## config.mk

```make
export PLATFORM = asap7
export DESIGN_NAME = life_gen_ctrl
export DESIGN_NICKNAME = d
export VERILOG_FILES = /design/src/rtl/life_gen_ctrl.sv
export SDC_FILE = /design/constraint.sdc
export NUM_CORES = 1
export LEC_CHECK = 0
export ABC_CLOCK_PERIOD_IN_PS = 250
export BUFFER_PORTS_ARGS = -buffer_cell BUFx2_ASAP7_75t_R
export CORE_MARGIN = 3
export CORE_UTILIZATION = 48
export CORNER = BC
export DETAILED_ROUTE_END_ITERATION = 8
export PLACE_DENSITY = 0.73
export RECOVER_POWER = 25
export SLEW_MARGIN = 20
export SYNTH_ARGS = -nofsm -noshare
export SYNTH_HDL_FRONTEND = slang
export SYNTH_SLANG_ARGS = --single-unit
```

## constraint.sdc

```tcl
# times in ps, capacitances in fF
create_clock -name clk -period 250 [get_ports clk]
set_input_delay 50 -clock clk [delete_from_list [all_inputs] [get_ports clk]]
set_output_delay 50 -clock clk [all_outputs]
set_load 2 [all_outputs]
```

## src/rtl/life_gen_ctrl.sv

```systemverilog
// life_gen_ctrl
// Generation sequencer for a Game-of-Life cell array. It seeds the array,
// then steps each generation through the 8-phase cell evaluation sequence,
// either one generation at a time or free-running. Free-running stops when
// run drops or when an optional generation target is reached.
//
// Parameters
//   GEN_W     width of the generation counter and of the stop target
//   SEED_CYC  cycles cell_nrst is held low per load (1..15)
//
// Ports
//   clk        single clock, all logic on the rising edge
//   nrst       asynchronous active-low reset
//   load       (re)seed request; aborts any activity, highest priority
//   run        level: free-run generations while high
//   step       pulse: advance exactly one generation
//   stop_gen   halt target (0 = no target), sampled at each boundary
//   cell_nrst  registered synchronous reset to the cells (seed loads while low)
//   cell_en    registered clock-enable to the cells
//   phase      current cell evaluation phase 0..7
//   gen_count  generations completed since the last load
//   gen_done   one-cycle pulse after each completed generation
//   busy       high while seeding or running
//   halted     sticky: the stop target was reached
//   ovf        sticky: gen_count wrapped
module life_gen_ctrl #(
  parameter int GEN_W    = 16,
  parameter int SEED_CYC = 2
) (
  input  logic             clk,
  input  logic             nrst,
  input  logic             load,
  input  logic             run,
  input  logic             step,
  input  logic [GEN_W-1:0] stop_gen,
  output logic             cell_nrst,
  output logic             cell_en,
  output logic [2:0]       phase,
  output logic [GEN_W-1:0] gen_count,
  output logic             gen_done,
  output logic             busy,
  output logic             halted,
  output logic             ovf
);

  typedef enum logic [1:0] {
    IDLE  = 2'd0,
    SEED  = 2'd1,
    READY = 2'd2,
    RUN   = 2'd3
  } state_t;

  localparam logic [3:0] SEED_LAST = 4'(SEED_CYC - 1);

  state_t           state, state_nxt;
  logic [3:0]       seed_cnt, seed_cnt_nxt;
  logic             by_step, by_step_nxt;
  logic [2:0]       phase_nxt;
  logic [GEN_W-1:0] gen_count_nxt;
  logic [GEN_W-1:0] gen_inc;
  logic             gen_done_nxt;
  logic             halted_nxt;
  logic             ovf_nxt;
  logic             target_hit;
  logic             cell_nrst_nxt;
  logic             cell_en_nxt;
  logic             busy_nxt;

  // State and every output are registered together, so the outputs always
  // describe the state the controller is currently in.
  always_ff @(posedge clk or negedge nrst) begin
    if (!nrst) begin
      state     <= IDLE;
      seed_cnt  <= '0;
      by_step   <= 1'b0;
      phase     <= '0;
      gen_count <= '0;
      gen_done  <= 1'b0;
      halted    <= 1'b0;
      ovf       <= 1'b0;
      cell_nrst <= 1'b0;
      cell_en   <= 1'b0;
      busy      <= 1'b0;
    end else begin
      state     <= state_nxt;
      seed_cnt  <= seed_cnt_nxt;
      by_step   <= by_step_nxt;
      phase     <= phase_nxt;
      gen_count <= gen_count_nxt;
      gen_done  <= gen_done_nxt;
      halted    <= halted_nxt;
      ovf       <= ovf_nxt;
      cell_nrst <= cell_nrst_nxt;
      cell_en   <= cell_en_nxt;
      busy      <= busy_nxt;
    end
  end

  assign gen_inc    = gen_count + 1'b1;
  // Equality only: after a target stop, resuming run passes the target and
  // will not stop on it again until the counter wraps around.
  assign target_hit = (stop_gen != '0) && (gen_inc == stop_gen);

  // Next-state logic. load overrides everything and restarts seeding, which
  // throws away a partial generation without raising gen_done.
  always_comb begin
    state_nxt     = state;
    seed_cnt_nxt  = seed_cnt;
    by_step_nxt   = by_step;
    phase_nxt     = phase;
    gen_count_nxt = gen_count;
    gen_done_nxt  = 1'b0;
    halted_nxt    = halted;
    ovf_nxt       = ovf;

    if (load) begin
      state_nxt     = SEED;
      seed_cnt_nxt  = '0;
      phase_nxt     = '0;
      gen_count_nxt = '0;
      halted_nxt    = 1'b0;
      ovf_nxt       = 1'b0;
    end else begin
      case (state)
        IDLE: begin
        end
        SEED: begin
          if (seed_cnt == SEED_LAST) begin
            state_nxt = READY;
          end else begin
            seed_cnt_nxt = seed_cnt + 4'd1;
          end
        end
        READY: begin
          // run and step together means free-run
          if (run || step) begin
            state_nxt   = RUN;
            by_step_nxt = !run;
            phase_nxt   = '0;
          end
        end
        RUN: begin
          // Phase 7 is the generation boundary; only here can RUN end, so
          // dropping run mid-generation still lets the cells finish.
          if (phase == 3'd7) begin
            gen_count_nxt = gen_inc;
            gen_done_nxt  = 1'b1;
            phase_nxt     = '0;
            if (&gen_count) begin
              ovf_nxt = 1'b1;
            end
            if (target_hit) begin
              halted_nxt = 1'b1;
            end
            if (by_step || !run || target_hit) begin
              state_nxt = READY;
            end
          end else begin
            phase_nxt = phase + 3'd1;
          end
        end
        default: begin
          state_nxt = IDLE;
        end
      endcase
    end
  end

  // Cell controls derived from the state being entered, so they line up
  // with that state once registered.
  always_comb begin
    cell_nrst_nxt = (state_nxt == READY) || (state_nxt == RUN);
    cell_en_nxt   = (state_nxt == SEED)  || (state_nxt == RUN);
    busy_nxt      = (state_nxt == SEED)  || (state_nxt == RUN);
  end

endmodule
```

Yosys cells after proc, flatten, opt, wreduce, memory -nomap -nowiden
Index checks and enable logic that the tools add are counted.
{"block": "word_totals", "regBits": 31, "in_bits": 21}
{"block": "op_classes", "add_sub_neg": 3, "eq_ne": 11, "n_mux": 27, "n_bitwise": 1, "reduce_logical": 21}
{"operator": "16-bit two-way mux", "n": 3}
{"operator": "16-bit by 1-bit adder with 16-bit output, second input constant", "n": 1}
{"operator": "16-bit equality test", "n": 1}
{"operator": "16-bit AND reduction", "n": 1}
{"operator": "16-bit nonzero test", "n": 1}
{"operator": "4-bit two-way mux", "n": 3}
{"operator": "1-bit two-way mux", "n": 11}
{"operator": "2-bit two-way mux", "n": 5}
{"operator": "2-bit nonzero test", "n": 5}
{"operator": "3-bit two-way mux", "n": 3}
{"operator": "3-bit AND reduction", "n": 3}
{"operator": "2-bit equality test, second input constant", "n": 4}
{"operator": "2-bit one-hot mux with 3 select lines", "n": 1}
{"operator": "3-bit one-hot mux with 2 select lines", "n": 1}
{"operator": "2-bit AND reduction", "n": 3}
{"operator": "1-bit logical OR", "n": 5}
{"operator": "4-bit by 1-bit adder with 4-bit output, second input constant", "n": 1}
{"operator": "2-bit by 1-bit equality test with 1-bit output, second input constant", "n": 2}
{"operator": "4-bit by 1-bit equality test with 1-bit output, second input constant", "n": 1}
{"operator": "3-bit by 1-bit adder with 3-bit output, second input constant", "n": 1}
{"operator": "3-bit equality test, second input constant", "n": 1}
{"operator": "3-bit != test, second input constant", "n": 1}
{"operator": "3-bit nonzero test", "n": 1}
{"operator": "2-bit != test, second input constant", "n": 1}
{"operator": "3 further kinds", "n": 3}

Depth between registers and ports, before layout
Gate-level depths: netlist of the first run.
{"block": "depth", "ltp_word": 10, "mapped_depth": 9}

Least setup slack after synthesis of the first run
Ideal clock, no wire load.
{"block": "synth_path", "path_type": "reg-to-reg", "start": "register gen_count[1]", "end": "register halted", "setup_time_ps": 14.7, "t_arrival_ps": 236.0, "slack_ps": -0.7, "stages_incl_launch_ff": 8, "path_buffers": 0, "path_cell_list": "DFFASRHQNx1 > OR4x1 > OR5x2 > XNOR2x1 > OA211x2 > AND4x1 > AND5x1 > AO22x2"}
{"block": "synth_via", "elab_chain_cells": 5}
{"item": "from (decl)", "line_no": "39", "source": "output logic [GEN_W-1:0] gen_count,"}
{"item": "from (signal assigned)", "line_no": "89", "source": "gen_count <= gen_count_nxt;"}
{"item": "16-bit by 1-bit adder with 16-bit output", "line_no": "99", "source": "assign gen_inc = gen_count + 1'b1;"}
{"item": "16-bit equality test", "line_no": "102", "source": "assign target_hit = (stop_gen != '0) && (gen_inc == stop_gen);"}
{"item": "1-bit logical AND", "line_no": "102"}
{"item": "2-bit nonzero test (no source line)"}
{"item": "3-bit AND reduction (no source line)"}
{"item": "to (signal assigned)", "line_no": "91", "source": "halted <= halted_nxt;"}
{"item": "to (decl)", "line_no": "42", "source": "output logic halted,"}
No other way between the ends.
A chain may end at the register's enable or synchronous reset.

Final worst setup path of the first run
{"block": "layout_path", "start": "register gen_count[10]", "end": "register halted"}
The elaborated chain is that of the path after synthesis.

==> results of run 1 <==
==> final timing paths <==
check | slack [ps] | cells past startpoint | from | end
max in group asynchronous | 203 | 1 | nrst | phase[0]$_DFFE_PN0P_
min | 24 | 1 | nrst | by_step$_DFFE_PN0P_
min reg2reg | 40 | 1 | ovf$_DFFE_PN0P_ | ovf$_DFFE_PN0P_
min in group clk | 24 | 2 | load | ovf$_DFFE_PN0P_
max | 8 | 7 | gen_count[10]$_DFFE_PN0P_ | halted$_DFFE_PN0P_
max reg2reg | 8 | 7 | gen_count[10]$_DFFE_PN0P_ | halted$_DFFE_PN0P_
==> cell usage after synthesis (2+ instances only) <==
library cell  count  area share [%]
AOI21x1           2            0.79
BUFx6f            4             2.0
DFFASRHQNx1      29              37
BUFx2             7             1.7
OR2x2            10             2.9
OR5x1             5             2.0
AND3x1           20             5.9
OR3x1            17             5.0
AND2x2            7             2.1
XNOR2x2          14             7.6
XOR2x2            9             4.9
OA21x2            6             2.1
NAND2x1          14             4.1
NOR2x1            4             1.2
OAI21x1           8             3.1
INVx1            33             4.9
AND5x1            2            0.79
AND4x1            3             1.0
OR4x1            10             3.4
AO21x1            9             2.6
OA211x2           4             1.6
==> what timing repair did <==
action | in CTS | in global routing
endpoints found under the hold margin | 0 | 0
endpoints found under the setup margin | 0 | 1
resized for setup | 0 | 1
==> flip-flops by register name, indices dropped and copies added (netlist names) <==
name       cells
by_step        1
gen_count     16
gen_done       1
halted         1
ovf            1
phase          3
seed_cnt       4
state          2
==> layer usage <==
layer | share of wire [%] | up-vias | wire length (um)
M5 | 2.7 | 0 | 18
M1 | - | 895 | -
M6 | 0 | 0 | 0
M3 | 45 | 116 | 298
M7 | 0 | - | 0
M2 | 38 | 1237 | 257
M4 | 14 | 20 | 93
==> through the flow <==
stage / setup slack [ps] / cells / util, % / area [sq um]
6_report: 8.01 / 367 / 63.0 / 37.3
3_5_place_dp: 7.35 / 359 / 61.2 / 36.2
3_3_place_gp: 10.6 / 359 / 61.2 / 36.2
5_1_grt: 1.89 / 367 / 63.0 / 37.3
2_1_floorplan: 0.939 / 253 / - / 30.9
4_1_cts: 3.38 / 367 / 62.7 / 37.1
==> kinds of logic after synthesis <==
family	count (synthesis)	share of synthesized area [%]
buf+inv	45	8.83
flops	29	37.0
xor+xnor	24	13.0
compound gates	32	11.7
other cells	1	0.147
simple gates	94	29.3
==> power by group through the flow <==
stage / Sequential, mW / Combinational, mW / Clock, mW
final: 0.148 / 0.140 / 0.146
after detailed placement: 0.151 / 0.140 / 0
after global placement: 0.151 / 0.140 / 0
after CTS: 0.147 / 0.140 / 0.148
after global routing: 0.149 / 0.147 / 0.154
after floorplan: 0.144 / 0.116 / 0
==> area by class of cell <==
| type | count | area (sq um) | share of cell area [%] |
|---|---|---|---|
| Tap cell | 56 | 1.63 | 4.38 |
| Inverter | 33 | 1.44 | 3.87 |
| Tie cell | 29 | 1.27 | 3.40 |
| Clock buffer | 8 | 0.904 | 2.42 |
| Sequential cell | 29 | 11.0 | 29.5 |
| Timing Repair Buffer | 62 | 4.83 | 12.9 |
| Multi-Input combinational cell | 150 | 16.2 | 43.5 |
==> impl_metrics.yaml, run 1 <==
logic_synthesis:
  ys_types: 29
  ys_ff_latch: 29
  syn_area_sq_um: 29.7
  synth-main-ff-cell: "DFFASRHQNx1"
  synth_area_per_cell_sq_um: 0.132
  async_flop_share_pct: 100
  syn-instance-count: 225
  yosysSeqAreaShare_pct: 37.0
  yosys_warnings: 1
cells_and_area:
  antenna_cells: 0
  area_delta_synth_final_pct: 25.5
  fin_nets: 331
  mostFrequentLayoutCells: "51 x BUFx2, 33 x INVx1, 29 x DFFASRHQNx1, 29 x TIEHIx1, 20 x AND3x1"
  layout-drive-gt1-share_pct: 39.9
  fill_cells: 356
  layout_commonest_cell: "BUFx2"
detailed_routing:
  dr_total_vias: 2268
  wl_per_cell_um: 1.82
  viasPerCell: 6.18
  drtIter0Drc: 66
  drtAntennaViolNets: 0
  drt_first_pass_iters: 2
  drc: 0
  routed_wl_um: 668
min_path:
  hp-class: "primary input to asynchronous set/reset pin"
worst_setup_path:
  arrival_ps: 268
  cp_num_buf_inv: 0
  worst-setup-path-type: "register to register"
  worstPathCellList: "OR4x1 > OR5x2 > NOR2x2 > XNOR2x2 > OA211x2 > AND5x2 > AO22x2"
  end_kind: "register"
  start_kind: "register"
  max_stage_delay_ps: 50
  cpMaxStageDelayCell: "OR5x2"
  crit_required_ps: 276
  crit_family: "simple AND/OR/NAND/NOR gates"
  crit_fanout: 5
cts:
  root_buffer: "BUFx2"
  ctsHoldBuffers: 0
  worstSkewPairLatency_ps: 37
  numCtsBuffers: 5
  cts_setup_buffers: 0
  cts_tree: "built"
  clockBufferDepth: 2
  clkTransAtPathRegs_ps: 21
  cts.sink_count: 29
  h-tree-depth: 2
grt:
  grt_pass1_vias: 2169
  grt_max_degree: 30
  grt_remaining_overflow: 0
  track_usage_pct: 4.19
  grt_first_pass_wirelength_mm: 1.06
  gr-max-usage-layer: "M2"
  use_m3_pct: 7.50
  use_m4_pct: 2.46
  m2_usage_pct: 9.42
floorplan:
  design.die.area_sq_um: 192
  chipWidth_um: 13.9
  fp.dieH_um: 13.9
  rows: 28
  initial_utilization_pct: 50.2
  io_pins: 46
  core_area_sq_um: 59.2
run_status:
  status: "complete, no violations"
place:
  gp_congestion: 0.545
  dp_hpwl_um: 556
  portBuffers: 45
timing:
  hold_violations: 0
  fmax_ghz: 4.13
  worst_hold_slack_ps: 24.1
  relSlewSlack_pct: 70.1
  clock_skew_ps: 3.39
  period_needed_ps: 242
  final_max_slew_viol_count: 0
  worst_pin_slew_ps: 95.6
  setup_viol: 0
  fin_setup_tns_ps: 0
  rsz0062_at_grt: "false"
  fin_crit_sh_pct: 96.8
power_and_ir_drop:
  pwr-share-clk_pct: 33.7
  sw_frac_of_total_pct: 34.0
  switchingPower_mw: 0.147
  p_int_mw: 0.286
  p_comb_share_pct: 32.2
  power_leakage_nw: 21.3
  p_per_area_nw_per_um2: 11600
  sequentialPowerShare_pct: 34.0
  vdd_drop_max_v: 0.00265
  p_total_mw: 0.434
flow_run:
  drv_cap: 0
Power figures use the tool's default switching activity.
==> inputs of run 2 (changes only) <==
Settings changed: ABC_CLOCK_PERIOD_IN_PS 250 to 302, CORE_ASPECT_RATIO set to 0.9, PLACE_DENSITY 0.73 to 0.7.
Clock period 250 ps to 302 ps, I/O delays scaled along.
==> impl_metrics.yaml, run 2 (synthesis gave the netlist of run 1 again) <==
worst_setup_path:
  crit_required_ps: 325
  cpMaxStageDelayCell: "DFFASRHQNx1"
  arrival_ps: 286
  start_kind: "register"
  worstPathCellList: "OR4x1 > BUFx3 > OR5x1 > OR3x1 > OA21x2 > AOI21x1 > AND5x1 > AO22x2"
  end_kind: "register"
  crit_fanout: 11
  crit_family: "simple AND/OR/NAND/NOR gates"
  cp_num_buf_inv: 1
  worst-setup-path-type: "register to register"
  max_stage_delay_ps: 57
floorplan:
  io_pins: 46
  design.die.area_sq_um: 192
  rows: 26
  chipWidth_um: 14.3
  initial_utilization_pct: 51.2
  core_area_sq_um: 58.0
  fp.dieH_um: 13.5
power_and_ir_drop:
  sw_frac_of_total_pct: 36.4
  vdd_drop_max_v: 0.00270
  pwr-share-clk_pct: 27.0
  p_int_mw: 0.207
  p_comb_share_pct: 35.6
  power_leakage_nw: 19.4
  switchingPower_mw: 0.119
  p_per_area_nw_per_um2: 9090
  sequentialPowerShare_pct: 37.4
cts:
  cts_setup_buffers: 0
  root_buffer: "BUFx2"
  clkTransAtPathRegs_ps: 19
  cts_resized: 0
  numCtsBuffers: 5
  h-tree-depth: 2
  cts.sink_count: 29
  worstSkewPairLatency_ps: 36
  ctsHoldBuffers: 0
  cts_tree: "built"
  clockBufferDepth: 2
grt:
  grt_pass1_vias: 2099
  track_usage_pct: 4.14
  gr-max-usage-layer: "M2"
  m2_usage_pct: 8.56
  grt_first_pass_wirelength_mm: 1.02
  use_m4_pct: 1.56
  grt_max_degree: 30
  grt_remaining_overflow: 0
  use_m3_pct: 7.17
cells_and_area:
  largest_reg_flops: 16
  mostFrequentLayoutCells: "51 x BUFx2, 33 x INVx1, 29 x DFFASRHQNx1, 29 x TIEHIx1, 20 x AND3x1"
  fin_nets: 322
  final_util_pct: 61.8
  top_regs: "gen_count (16), seed_cnt (4), phase (3)"
  area_delta_synth_final_pct: 20.7
  final_cells: 353
  fin_area_sq_um: 35.9
  antenna_cells: 0
  top_register: "gen_count"
  layout_commonest_cell: "BUFx2"
  layout-drive-gt1-share_pct: 37.5
place:
  placed_area_sq_um: 35.3
  portBuffers: 45
  gp_congestion: 0.532
  dp_hpwl_um: 555
  dp_cells: 346
detailed_routing:
  drt_first_pass_iters: 4
  drtIter0Drc: 80
  routed_wl_um: 674
  drc: 0
  dr_total_vias: 2211
  wl_per_cell_um: 1.91
  drtAntennaViolNets: 0
  viasPerCell: 6.26
timing:
  fmax_ghz: 3.81
  setup_viol: 0
  hold_violations: 0
  final_max_slew_viol_count: 0
  worst_pin_slew_ps: 95.9
  relSlewSlack_pct: 70.0
  period_needed_ps: 263
  rsz0062_at_grt: "false"
  clock_skew_ps: 2.71
  fin_setup_tns_ps: 0
  fin_crit_sh_pct: 87.0
run_status:
  status: "complete, no violations"
flow_run:
  drv_cap: 0
min_path:
  hp-class: "primary input to asynchronous set/reset pin"
## run 2: changes by cell type in the layout (fill, tap and decap cells not counted), sizes merged
cell and delta:
BUF -10
## run 2: cell type report
type | count | area (sq um)
Timing Repair Buffer | 53 | 3.98
Fill cell | 357 | 22.1
Tap cell | 52 | 1.52
Tie cell | 29 | 1.27
Sequential cell | 29 | 11.0
Multi-Input combinational cell | 150 | 16.1
Clock buffer | 7 | 0.612
Inverter | 33 | 1.44
## run 2: per-stage QoR
step	setup slack (ps)	hold WS, ps	total power, mW
4_1_cts	40.5	34.0	0.328
6_report	39.3	34.8	0.326
5_1_grt	32.2	33.1	0.339
3_3_place_gp	47.0	39.6	0.241
2_1_floorplan	51.3	37.8	0.216
3_5_place_dp	44.3	40.0	0.241
## run 2: power by group through the flow
stage / sequential, mW / combinational [mW] / clock, mW
CTS: 0.122 / 0.117 / 0.0893
global placement: 0.125 / 0.116 / 0
finish: 0.122 / 0.116 / 0.0879
detailed placement: 0.125 / 0.116 / 0
floorplan: 0.120 / 0.0960 / 0
global route: 0.123 / 0.122 / 0.0943
## run 2: worst paths after layout
| check | cells past startpoint | to | slack [ps] | startpoint |
|---|---|---|---|---|
| max | 8 | halted$_DFFE_PN0P_ | 39 | gen_count[2]$_DFFE_PN0P_ |
| min | 1 | phase[1]$_DFFE_PN0P_ | 35 | nrst |
| max reg2reg | 8 | halted$_DFFE_PN0P_ | 39 | gen_count[2]$_DFFE_PN0P_ |
| min reg2reg | 1 | ovf$_DFFE_PN0P_ | 40 | ovf$_DFFE_PN0P_ |
| max in group asynchronous | 1 | gen_count[8]$_DFFE_PN0P_ | 244 | nrst |
| min in group clk | 2 | ovf$_DFFE_PN0P_ | 36 | load |
## run 2: metal layers
metal	part of all wire (%)	routed length, um
M7	0	0
M6	0	0
M5	11	74
M4	8.2	55
M3	43	292
M2	37	251
==> inputs of run 3 (changes only) <==
Settings changed: CORE_MARGIN 3 to 0.75, GPL_TIMING_DRIVEN set to 0.
==> impl_metrics.yaml, run 3 (synthesis gave the netlist of run 1 again) <==
timing:
  rsz0062_at_grt: "false"
  hold_violations: 0
  layout_setup_ws_ps: 33.1
  clock_skew_ps: 2.83
  relSlewSlack_pct: 67.1
  period_needed_ps: 269
  fin_crit_sh_pct: 89.0
  final_max_slew_viol_count: 0
  setup_viol: 0
  fin_setup_tns_ps: 0
  fmax_ghz: 3.72
  worst_pin_slew_ps: 105
floorplan:
  initial_utilization_pct: 49.3
  chipWidth_um: 9.79
  design.die.area_sq_um: 87.8
  core_area_sq_um: 60.2
  io_pins: 46
  rows: 27
  fp.dieH_um: 8.96
cells_and_area:
  largest_reg_flops: 16
  top_regs: "gen_count (16), seed_cnt (4), phase (3)"
  mostFrequentLayoutCells: "57 x BUFx2, 33 x INVx1, 29 x DFFASRHQNx1, 29 x TIEHIx1, 20 x AND3x1"
  fin_nets: 326
  layout-drive-gt1-share_pct: 38.6
  fill_cells: 339
  layout_commonest_cell: "BUFx2"
  area_delta_synth_final_pct: 23.7
  top_register: "gen_count"
  antenna_cells: 0
grt:
  grt_remaining_overflow: 0
  track_usage_pct: 8.25
  grt_max_degree: 30
  grt_first_pass_wirelength_um: 930
  grt_pass1_vias: 2146
cts:
  cts.sink_count: 29
  root_buffer: "BUFx2"
  cts_tree: "built"
  numCtsBuffers: 5
  ctsHoldBuffers: 0
  clkTransAtPathRegs_ps: 21
  h-tree-depth: 2
  worstSkewPairLatency_ps: 36
  cts_setup_buffers: 0
  clockBufferDepth: 2
  cts_resized: 0
detailed_routing:
  m3WireLength_um: 256
  dr_total_vias: 2303
  drt_first_pass_iters: 3
  drc: 0
  wl_m2_um: 241
  drtIter0Drc: 42
  drtAntennaViolNets: 0
  wl_per_cell_um: 1.56
  wl_m4_um: 41
  viasPerCell: 6.40
  routed_wl_um: 562
place:
  portBuffers: 45
  dp_hpwl_um: 436
  gp_congestion: 0.585
  dp_slack_ps: 35.1
worst_setup_path:
  startpoint: "gen_count[1]$_DFFE_PN0P_"
  end_kind: "register"
  rr_startpoint: "gen_count[1]$_DFFE_PN0P_"
  arrival_ps: 295
  crit_required_ps: 328
  worst-setup-path-type: "register to register"
  crit_fanout: 10
  start_kind: "register"
power_and_ir_drop:
  power_leakage_nw: 20.5
  p_total_mw: 0.366
  vdd_drop_max_v: 0.00287
  p_per_area_nw_per_um2: 9970
min_path:
  hp-class: "primary input to asynchronous set/reset pin"
run_status:
  status: "complete, no violations"
flow_run:
  drv_cap: 0
run 3: changes by cell type in the layout (fill, tap and decap cells not counted), sizes merged:
cell	change
BUF	+5
run 3: routing by layer:
layer,up-vias,GRT usage [%],share of wire (%)
M7,-,0,0
M5,0,2.90,4.1
M3,123,15.3,46
M2,1256,19.9,43
M4,40,2.20,7.3
M6,0,0,0
M1,884,-,-
run 3: cell type report:
class | count | area (sq um) | share of cell area, %
buffer | 12 | 1.18 | 3.21
clock buffer | 8 | 0.948 | 2.58
inverter | 33 | 1.44 | 3.93
multi-input combinational | 150 | 16.1 | 43.7
sequential | 29 | 11.0 | 29.9
tap | 54 | 1.57 | 4.29
tie | 29 | 1.27 | 3.45
timing repair buffer | 45 | 3.28 | 8.93
run 3: per-stage QoR:
step	instance area, sq um	utilization [%]	hold slack (ps)	cells
floorplan	30.9	-	37.8	253
global placement	35.8	59.4	39.7	352
detailed placement	35.8	59.4	39.6	352
CTS	36.7	61.0	32.5	360
global route	36.7	61.0	31.6	360
finish	36.7	61.0	30.4	360
run 3: critical path: stages, from the launching register on:
cell         delay (ps)
DFFASRHQNx1          61
OR4x1                37
BUFx3                22
OR5x1                38
OR3x1                22
OA21x2               14
AOI21x1               9
AND5x1               35
AO22x2               17
run 3: path summary, 6_finish.rpt:
path / to / slack (ps) / depth (start not counted)
setup / recovery: halted$_DFFE_PN0P_ / 33 / 8
hold / removal: phase[2]$_DFFE_PN0P_ / 30 / 1
setup reg to reg: halted$_DFFE_PN0P_ / 33 / 8
hold reg to reg: ovf$_DFFE_PN0P_ / 40 / 1
max in group asynchronous: gen_count[10]$_DFFE_PN0P_ / 242 / 1
min in group clk: ovf$_DFFE_PN0P_ / 34 / 2
run 3: where the power goes:
| group | leakage [nW] | total [mW] | internal (mW) | switching (mW) |
|---|---|---|---|---|
| logic | 16.8 | 0.123 | 0.0635 | 0.0597 |
| registers | 2.95 | 0.118 | 0.106 | 0.0124 |
| clock network | 0.750 | 0.125 | 0.0740 | 0.0509 |
